**src/rtl/mb16_pkg.sv**
```systemverilog
// Shared constants and result payload for the mb16 multiplier issue controller.
package mb16_pkg;

  localparam int unsigned WIDTH      = 16;
  localparam int unsigned TAGW       = 4;
  localparam int unsigned PROD_W     = 2 * WIDTH;
  localparam int unsigned MUL_LAT    = 2;
  localparam int unsigned FIFO_DEPTH = 4;
  localparam int unsigned PTR_W      = $clog2(FIFO_DEPTH);
  localparam int unsigned CNT_W      = PTR_W + 1;

  typedef struct packed {
    logic [PROD_W-1:0] product;
    logic [TAGW-1:0]   tag;
  } result_t;

endpackage

```
**src/rtl/mb16_result_fifo.sv**
```systemverilog
// Result FIFO with a registered head entry so the downstream outputs come straight from flops.
module mb16_result_fifo
  import mb16_pkg::*;
(
  input  logic             CLK,
  input  logic             RST,
  input  logic             push,
  input  result_t          wdata,
  input  logic             pop,
  output result_t          head,
  output logic [CNT_W-1:0] count,
  output logic             full,
  output logic             empty
);

  result_t          mem [FIFO_DEPTH];
  logic [PTR_W-1:0] rd_ptr;
  logic [PTR_W-1:0] wr_ptr;
  logic [PTR_W-1:0] rd_next;
  logic [CNT_W-1:0] cnt_next;
  result_t          head_next;

  // Next head: a word written this edge into an otherwise empty FIFO bypasses the array.
  always_comb begin
    rd_next   = rd_ptr + PTR_W'(pop);
    cnt_next  = count + CNT_W'(push) - CNT_W'(pop);
    head_next = '0;
    if (cnt_next != '0) begin
      if (push && (rd_next == wr_ptr)) head_next = wdata;
      else                             head_next = mem[rd_next];
    end
  end

  always_ff @(posedge CLK or negedge RST) begin
    if (!RST) begin
      for (int i = 0; i < int'(FIFO_DEPTH); i++) mem[i] <= '0;
      rd_ptr <= '0;
      wr_ptr <= '0;
      count  <= '0;
      head   <= '0;
      full   <= 1'b0;
      empty  <= 1'b1;
    end else begin
      if (push) mem[wr_ptr] <= wdata;
      wr_ptr <= wr_ptr + PTR_W'(push);
      rd_ptr <= rd_next;
      count  <= cnt_next;
      head   <= head_next;
      full   <= (cnt_next == CNT_W'(FIFO_DEPTH));
      empty  <= (cnt_next == '0);
    end
  end

endmodule

```
**src/rtl/mb16_issue_ctrl.sv**
```systemverilog
// Issue controller for the registered radix-4 Booth multiplier: credit-gated issue, latency
// tracking, in-order result FIFO. Optional perf counters when MB16_ISSUE_PERF_EN is defined.
module mb16_issue_ctrl
  import mb16_pkg::*;
(
  input  logic              CLK,
  input  logic              RST,
  input  logic              in_valid,
  output logic              in_ready,
  input  logic [WIDTH-1:0]  in_a,
  input  logic [WIDTH-1:0]  in_b,
  input  logic [TAGW-1:0]   in_tag,
  output logic [WIDTH-1:0]  mul_mx,
  output logic [WIDTH-1:0]  mul_my,
  input  logic [PROD_W-1:0] mul_product,
  output logic              out_valid,
  input  logic              out_ready,
  output logic [PROD_W-1:0] out_product,
  output logic [TAGW-1:0]   out_tag,
`ifdef MB16_ISSUE_PERF_EN
  output logic [31:0]       perf_issued,
  output logic [31:0]       perf_stall,
`endif
  output logic              busy
);

  logic             issue_c;
  logic             pop_c;
  logic [MUL_LAT-1:0] sr_vld;
  logic [TAGW-1:0]  sr_tag [MUL_LAT];
  logic [CNT_W-1:0] inflight_c;
  logic [CNT_W-1:0] credit_next_c;
  logic [CNT_W-1:0] fifo_count;
  logic             fifo_full;
  logic             fifo_empty;
  result_t          fifo_head;
  result_t          capture_c;

  assign issue_c   = in_valid && in_ready;
  assign pop_c     = out_valid && out_ready;
  assign mul_mx    = issue_c ? in_a : '0;
  assign mul_my    = issue_c ? in_b : '0;
  assign capture_c = '{product: mul_product, tag: sr_tag[MUL_LAT-1]};

  // Tag/valid pipeline aligned with the multiplier's operand and product registers.
  always_ff @(posedge CLK or negedge RST) begin
    if (!RST) begin
      sr_vld <= '0;
      for (int i = 0; i < int'(MUL_LAT); i++) sr_tag[i] <= '0;
    end else begin
      sr_vld[0] <= issue_c;
      sr_tag[0] <= in_tag;
      for (int i = 1; i < int'(MUL_LAT); i++) begin
        sr_vld[i] <= sr_vld[i-1];
        sr_tag[i] <= sr_tag[i-1];
      end
    end
  end

  // Credits count every pair not yet popped, whether still in the multiplier or buffered.
  always_comb begin
    inflight_c = '0;
    for (int i = 0; i < int'(MUL_LAT); i++) inflight_c = inflight_c + CNT_W'(sr_vld[i]);
    credit_next_c = inflight_c + fifo_count + CNT_W'(issue_c) - CNT_W'(pop_c);
  end

  always_ff @(posedge CLK or negedge RST) begin
    if (!RST) begin
      in_ready <= 1'b0;
      busy     <= 1'b0;
    end else begin
      in_ready <= (credit_next_c < CNT_W'(FIFO_DEPTH));
      busy     <= (credit_next_c != '0);
    end
  end

  mb16_result_fifo u_fifo (
    .CLK   (CLK),
    .RST   (RST),
    .push  (sr_vld[MUL_LAT-1]),
    .wdata (capture_c),
    .pop   (pop_c),
    .head  (fifo_head),
    .count (fifo_count),
    .full  (fifo_full),
    .empty (fifo_empty)
  );

  assign out_valid   = !fifo_empty;
  assign out_product = fifo_head.product;
  assign out_tag     = fifo_head.tag;

  a_no_overflow: assert property (@(posedge CLK) disable iff (!RST)
    !(fifo_full && sr_vld[MUL_LAT-1] && !pop_c));

`ifdef MB16_ISSUE_PERF_EN
  always_ff @(posedge CLK or negedge RST) begin
    if (!RST) begin
      perf_issued <= '0;
      perf_stall  <= '0;
    end else begin
      if (issue_c)               perf_issued <= perf_issued + 32'd1;
      if (in_valid && !in_ready) perf_stall  <= perf_stall + 32'd1;
    end
  end
`endif

endmodule

```
**config.mk**
```make
export PLATFORM = asap7
export DESIGN_NAME = mb16_issue_ctrl
export DESIGN_NICKNAME = d
export VERILOG_FILES = /design/src/rtl/mb16_pkg.sv /design/src/rtl/mb16_result_fifo.sv /design/src/rtl/mb16_issue_ctrl.sv
export SDC_FILE = /design/constraint.sdc
export NUM_CORES = 1
export LEC_CHECK = 0
export CORE_MARGIN = 2
export CORE_UTILIZATION = 45
export CORNER = BC
export CTS_CLUSTER_DIAMETER = 50
export CTS_CLUSTER_SIZE = 14
export DETAILED_ROUTE_END_ITERATION = 16
export DONT_BUFFER_PORTS = 1
export PLACE_DENSITY_LB_ADDON = 0.08
export SYNTH_ARGS = -nofsm -noshare
export SYNTH_HDL_FRONTEND = slang
export SYNTH_SLANG_ARGS = --single-unit
```
**constraint.sdc**
```tcl
# times in ps, capacitances in fF
create_clock -name CLK -period 466 [get_ports CLK]
set_clock_uncertainty 20 [all_clocks]
set_input_delay 23.3 -clock CLK [delete_from_list [all_inputs] [get_ports CLK]]
set_output_delay 23.3 -clock CLK [all_outputs]
set_load 3 [all_outputs]
```
== Word level (Yosys, flattened, before mapping) ==
Index checks and enable logic that the tools add are counted.

* Multiplexer cells: 10
* Equal/unequal tests: 1
* Reduce and logical (&&, ||, !) cells: 8
* Bitwise operators: 2
* Add/sub/neg operators: 8
* $lt $le $gt $ge: 4

{| class="wikitable"
|+ Operator list
! kind !! number
|-
| two-way mux 36 bit || 5
|-
| bitwise mux 144 bit || 1
|-
| binary-select mux 36 bit (select 2 bit) || 1
|-
| demux 36 bit (select 2 bit) || 1
|-
| two-way mux 16 bit || 2
|-
| adder 3 x 1 -> 3 bit || 2
|-
| >= comparator 3 bit (second input constant) || 2
|-
| inverter 2 -> 3 bit || 2
|-
| nonzero test 3 bit || 2
|-
| subtractor 3 x 1 -> 3 bit || 2
|-
| adder 2 x 1 -> 2 bit || 2
|-
| logical AND 1 bit || 4
|-
| adder 2 x 3 -> 3 bit || 1
|-
| logical NOT 3 bit || 1
|-
| less-than comparator 3 x 1 -> 1 bit (second input constant) || 1
|-
| less-than comparator 3 bit (second input constant) || 1
|-
| adder 1 x 1 -> 2 bit || 1
|-
| equality test 2 bit || 1
|-
| logical NOT 1 bit || 1
|}

* Register bits: 200
* Output and inout bits: 71
* Word-level logic and storage cells: 52
* Bits of input ports: 72

== Logic depth before layout (Yosys ltp) ==
* Depth in word-level cells: 9
* Mapped depth: 10
* Mapped depth without buffers: 8

== Cells and area by module ==
From an unflattened synthesis, not the netlist that was laid out.

* Cell total of the unflattened synthesis: 974
* Area total of the unflattened synthesis: 146.150 um^2

{| class="wikitable"
|+ By module, submodules not included
! module !! sequential area each (um^2) !! times used !! cells each !! area an instance (um^2)
|-
| mb16_result_fifo || 71.646 || 1 || 882 || 134.836
|-
| mb16_issue_ctrl || 4.549 || 1 || 92 || 11.314
|}

== Worst setup path after synthesis ==
No wires, ideal clock.

* Path type: register -> register
* Start point: register sr_vld[1]
* End point: register u_fifo.head[17] (netlist bit)
* Cell stages (with the launch flop): 10
* Period minus slack after synthesis: 340.5 ps
* Arrival time: 305.8 ps
* Library setup time: 14.7 ps
* Required time: 431.3 ps
* Path buffers: 3
* Setup slack: 125.5 ps
* Cell sequence: DFFASRHQNx1 INVx1 BUFx2 BUFx2 NAND2x1 FAx1 NOR2x2 BUFx2 AOI22x1 OA31x2

{| class="wikitable"
|+ RTL lines
! item !! line !! RTL
|-
| from (decl) || mb16_issue_ctrl.sv:29 || <nowiki>logic [MUL_LAT-1:0] sr_vld;</nowiki>
|-
| from (signal, indexed assignment) || mb16_issue_ctrl.sv:54 || <nowiki>sr_vld[i] <= sr_vld[i-1];</nowiki>
|-
| to (signal assigned) || mb16_result_fifo.sv:48 || <nowiki>head <= head_next;</nowiki>
|-
| to (decl) || mb16_result_fifo.sv:10 || <nowiki>output result_t head,</nowiki>
|}

==> flow_metrics.env <==
export IMPL_grt_pass1_vias=10400
export IMPL_synth_flop_cell="DFFASRHQNx1"
export IMPL_place_congestion=0.558
export IMPL_start_util=0.461
export IMPL_ys_async_sr_fraction=1.00
export IMPL_post_dp_hpwl_um=2140
export IMPL_seqPwrFrac=0.309
export IMPL_fin_tns_setup_ps=0
export IMPL_combPwrFrac=0.566
export IMPL_post_route_drc_count=0
export IMPL_grt_usage=0.0890
export IMPL_synth_seq_area_share=0.481
export IMPL_finalCriticalPeriod_ps=359
export IMPL_wire_per_inst_um=2.33
export IMPL_cts_root_buf="BUFx4"
export IMPL_leakage_uw=0.0896
export IMPL_htreeDepth=4
export IMPL_hold_worst_slack_ps=4.85
export IMPL_grt_first_pass_wirelength_um=5770
export IMPL_synth_seq_cells=200
export IMPL_final_area_um2=190
export IMPL_routed_via_count=11500
export IMPL_rr_startpoint="u_fifo.empty"
export IMPL_hold_class="in -> reg"
export IMPL_cts_setup_buffers=0
export IMPL_crit_fanout=22
export IMPL_io_pins=143
export IMPL_finalHoldViolations=0
export IMPL_synthTopCellsByCount="DFFASRHQNx1 (200), INVx1 (160), AO21x1 (126)"
export IMPL_finalMaxSlewViolations=0
export IMPL_p_sw_uw=1630
export IMPL_ys_types=31
export IMPL_port_buffers=0
export IMPL_clk_latency_ps=65
export IMPL_power_density_nw_per_um2=21700
export IMPL_drtAntennaViolNets=0
export IMPL_cts_buffers=17
export IMPL_die_h_um=22.7
export IMPL_layout_drive_gt1_share=0.335
export IMPL_dieArea_um2=516
export IMPL_cap_violations=0
export IMPL_end_kind="register"
export IMPL_grt_max_degree=105
export IMPL_syn_avg_cell_area_um2=0.146
export IMPL_drt_wl_total_um=3830
export IMPL_cts_tree="done"
export IMPL_swShare=0.396
export IMPL_relSlewSlack=0.237
export IMPL_clk_pin_slew_ps=14
export IMPL_fp_row_count=68
export IMPL_gr_total_overflow=0
export IMPL_routed_via_density=6.98
export IMPL_synth_warnings=1
export IMPL_vdd_ir_drop_max_mv=6.68
export IMPL_power_internal_uw=2490
export IMPL_grt_setup_unrepaired="no"
export IMPL_critPathKind="reg -> reg"
export IMPL_diodes=0
export IMPL_yosys_area_top_type="DFFASRHQNx1"
export IMPL_status="completed"
export IMPL_synth_most_common_cell="DFFASRHQNx1"
export IMPL_syn_to_final_growth_pct=20.5
export IMPL_finalSetupViolCount=0
export IMPL_nFillCells=1887
export IMPL_nets=1570
export IMPL_worst_pin_slew_ps=244
export IMPL_arrival_ps=387
export IMPL_worstSetupStartpoint="u_fifo.empty"
export IMPL_first_pass_iters=4
export IMPL_drtIter0Drc=329
export IMPL_cts_buffer_depth=2
export IMPL_min_period_over_period=0.770
export IMPL_synth_top_area_share=0.481
export IMPL_placed_area_um2=165
export IMPL_cp_start_kind="register"
export IMPL_ys_top_cells_by_area="DFFASRHQNx1 (48%), AO21x1 (7.0%), OA211x2 (5.6%)"
export IMPL_synth_area_um2=158
export IMPL_max_freq_mhz=2790
export IMPL_fp_dieW_um=22.7
export IMPL_p_clk_frac=0.125
export IMPL_synthCells=1082
export IMPL_hp_start="mul_product[30]"
export IMPL_core_area_um2=342
export IMPL_required_ps=495
export IMPL_numClockSinks=200
-- layout by cell type (no fill, tap or decap), types with 2 or more instances in the layout --
master / count
INVx4: 4
AOI21x1: 6
BUFx2: 268
OR3x1: 5
AND2x4: 2
BUFx12: 3
AND5x1: 36
XOR2x2: 3
DFFASRHQNx1: 200
AND2x2: 38
OA31x2: 36
BUFx8: 5
AND3x1: 37
TIEHIx1: 200
FAx1: 2
AOI22x1: 36
INVx1: 160
OA211x2: 76
BUFx6f: 7
AND3x2: 3
BUFx10: 16
BUFx3: 11
OR2x2: 2
AO21x1: 126
NAND2x1: 93
XNOR2x2: 7
AOI211x1: 2
OA21x2: 18
NOR2x1: 96
-- sequential cells by signal, indices dropped and copies added (netlist names) --
signal         count
in_ready           1
busy               1
u_fifo.rd_ptr      2
sr_tag             4
u_fifo.mem       144
u_fifo.count       3
u_fifo.wr_ptr      2
capture_c          4
u_fifo.head       36
u_fifo.empty       1
sr_vld             2
-- power groups by stage --
stage / clock [uW] / sequential, uW / combinational [uW]
2_1_floorplan: 0 / 1250 / 2010
5_1_grt: 542 / 1290 / 2430
3_5_place_dp: 0 / 1280 / 2140
3_3_place_gp: 0 / 1290 / 2130
6_report: 516 / 1270 / 2330
4_1_cts: 523 / 1270 / 2330
-- worst max-delay path, stage by stage, from the launching register on --
cell	delay, ps
DFFASRHQNx1	63
AND2x4	23
XNOR2x2	28
NAND2x1	11
FAx1	55
NOR2x2	49
BUFx6f	39
AOI22x1	17
OA31x2	23
-- cell families (layout without fill, tap and decap cells) --
kind of cell | after synthesis | in the layout | synth area share
DFF | 200 | 200 | 0.481
adders and majority gates | 2 | 2 | 0.00259
xor gates and xnor gates | 10 | 10 | 0.0102
AOI/OAI and AO/OA | 300 | 300 | 0.228
buffers and inverters | 252 | 477 | 0.0910
other | 1 | 200 | 0.000278
and+or+nand+nor | 317 | 317 | 0.187
-- metrics by stage --
stage                util  cells  worst slack [ps]  power, uW
global placement    0.482   1344               118       3410
global route        0.555   1642               100       4260
detailed placement  0.482   1344               111       3430
floorplan               -   1281               125       3260
CTS                 0.555   1642               111       4120
finish              0.555   1642               107       4120
-- what timing repair did --
item                                    CTS  global route
endpoints found under the setup margin    0             0
endpoints found under the hold margin   369             0
hold buffers                            269             0
-- layer usage --
layer / up-vias / track usage / routed length, um
M1: 4235 / - / -
M2: 6533 / 0.210 / 1490
M3: 608 / 0.182 / 1890
M4: 92 / 0.0194 / 335
M5: 0 / 0.0218 / 111
M6: 0 / 0 / 0
M7: - / 0 / 0
-- area by class of cell --
type | count | area, um2 | share of cell area
Sequential cell | 200 | 75.8 | 0.399
Multi-Input combinational cell | 629 | 67.4 | 0.355
Timing Repair Buffer | 287 | 21.8 | 0.115
Tie cell | 200 | 8.75 | 0.0461
Inverter | 161 | 7.06 | 0.0372
Clock buffer | 24 | 4.67 | 0.0246
Tap cell | 136 | 3.97 | 0.0209
Clock inverter | 5 | 0.423 | 0.00223
-- final timing paths --
| check | slack (ps) | cells past startpoint | endpoint |
|---|---|---|---|
| max | 107 | 8 | u_fifo.head[29] |
| min | 5 | 6 | u_fifo.mem[70] |
| max reg2reg | 107 | 8 | u_fifo.head[29] |
| min reg2reg | 11 | 1 | capture_c[3] |
| max in group asynchronous | 311 | 7 | busy |
| min in group asynchronous | 14 | 6 | u_fifo.mem[14] |
Power figures use the tool's default switching activity.
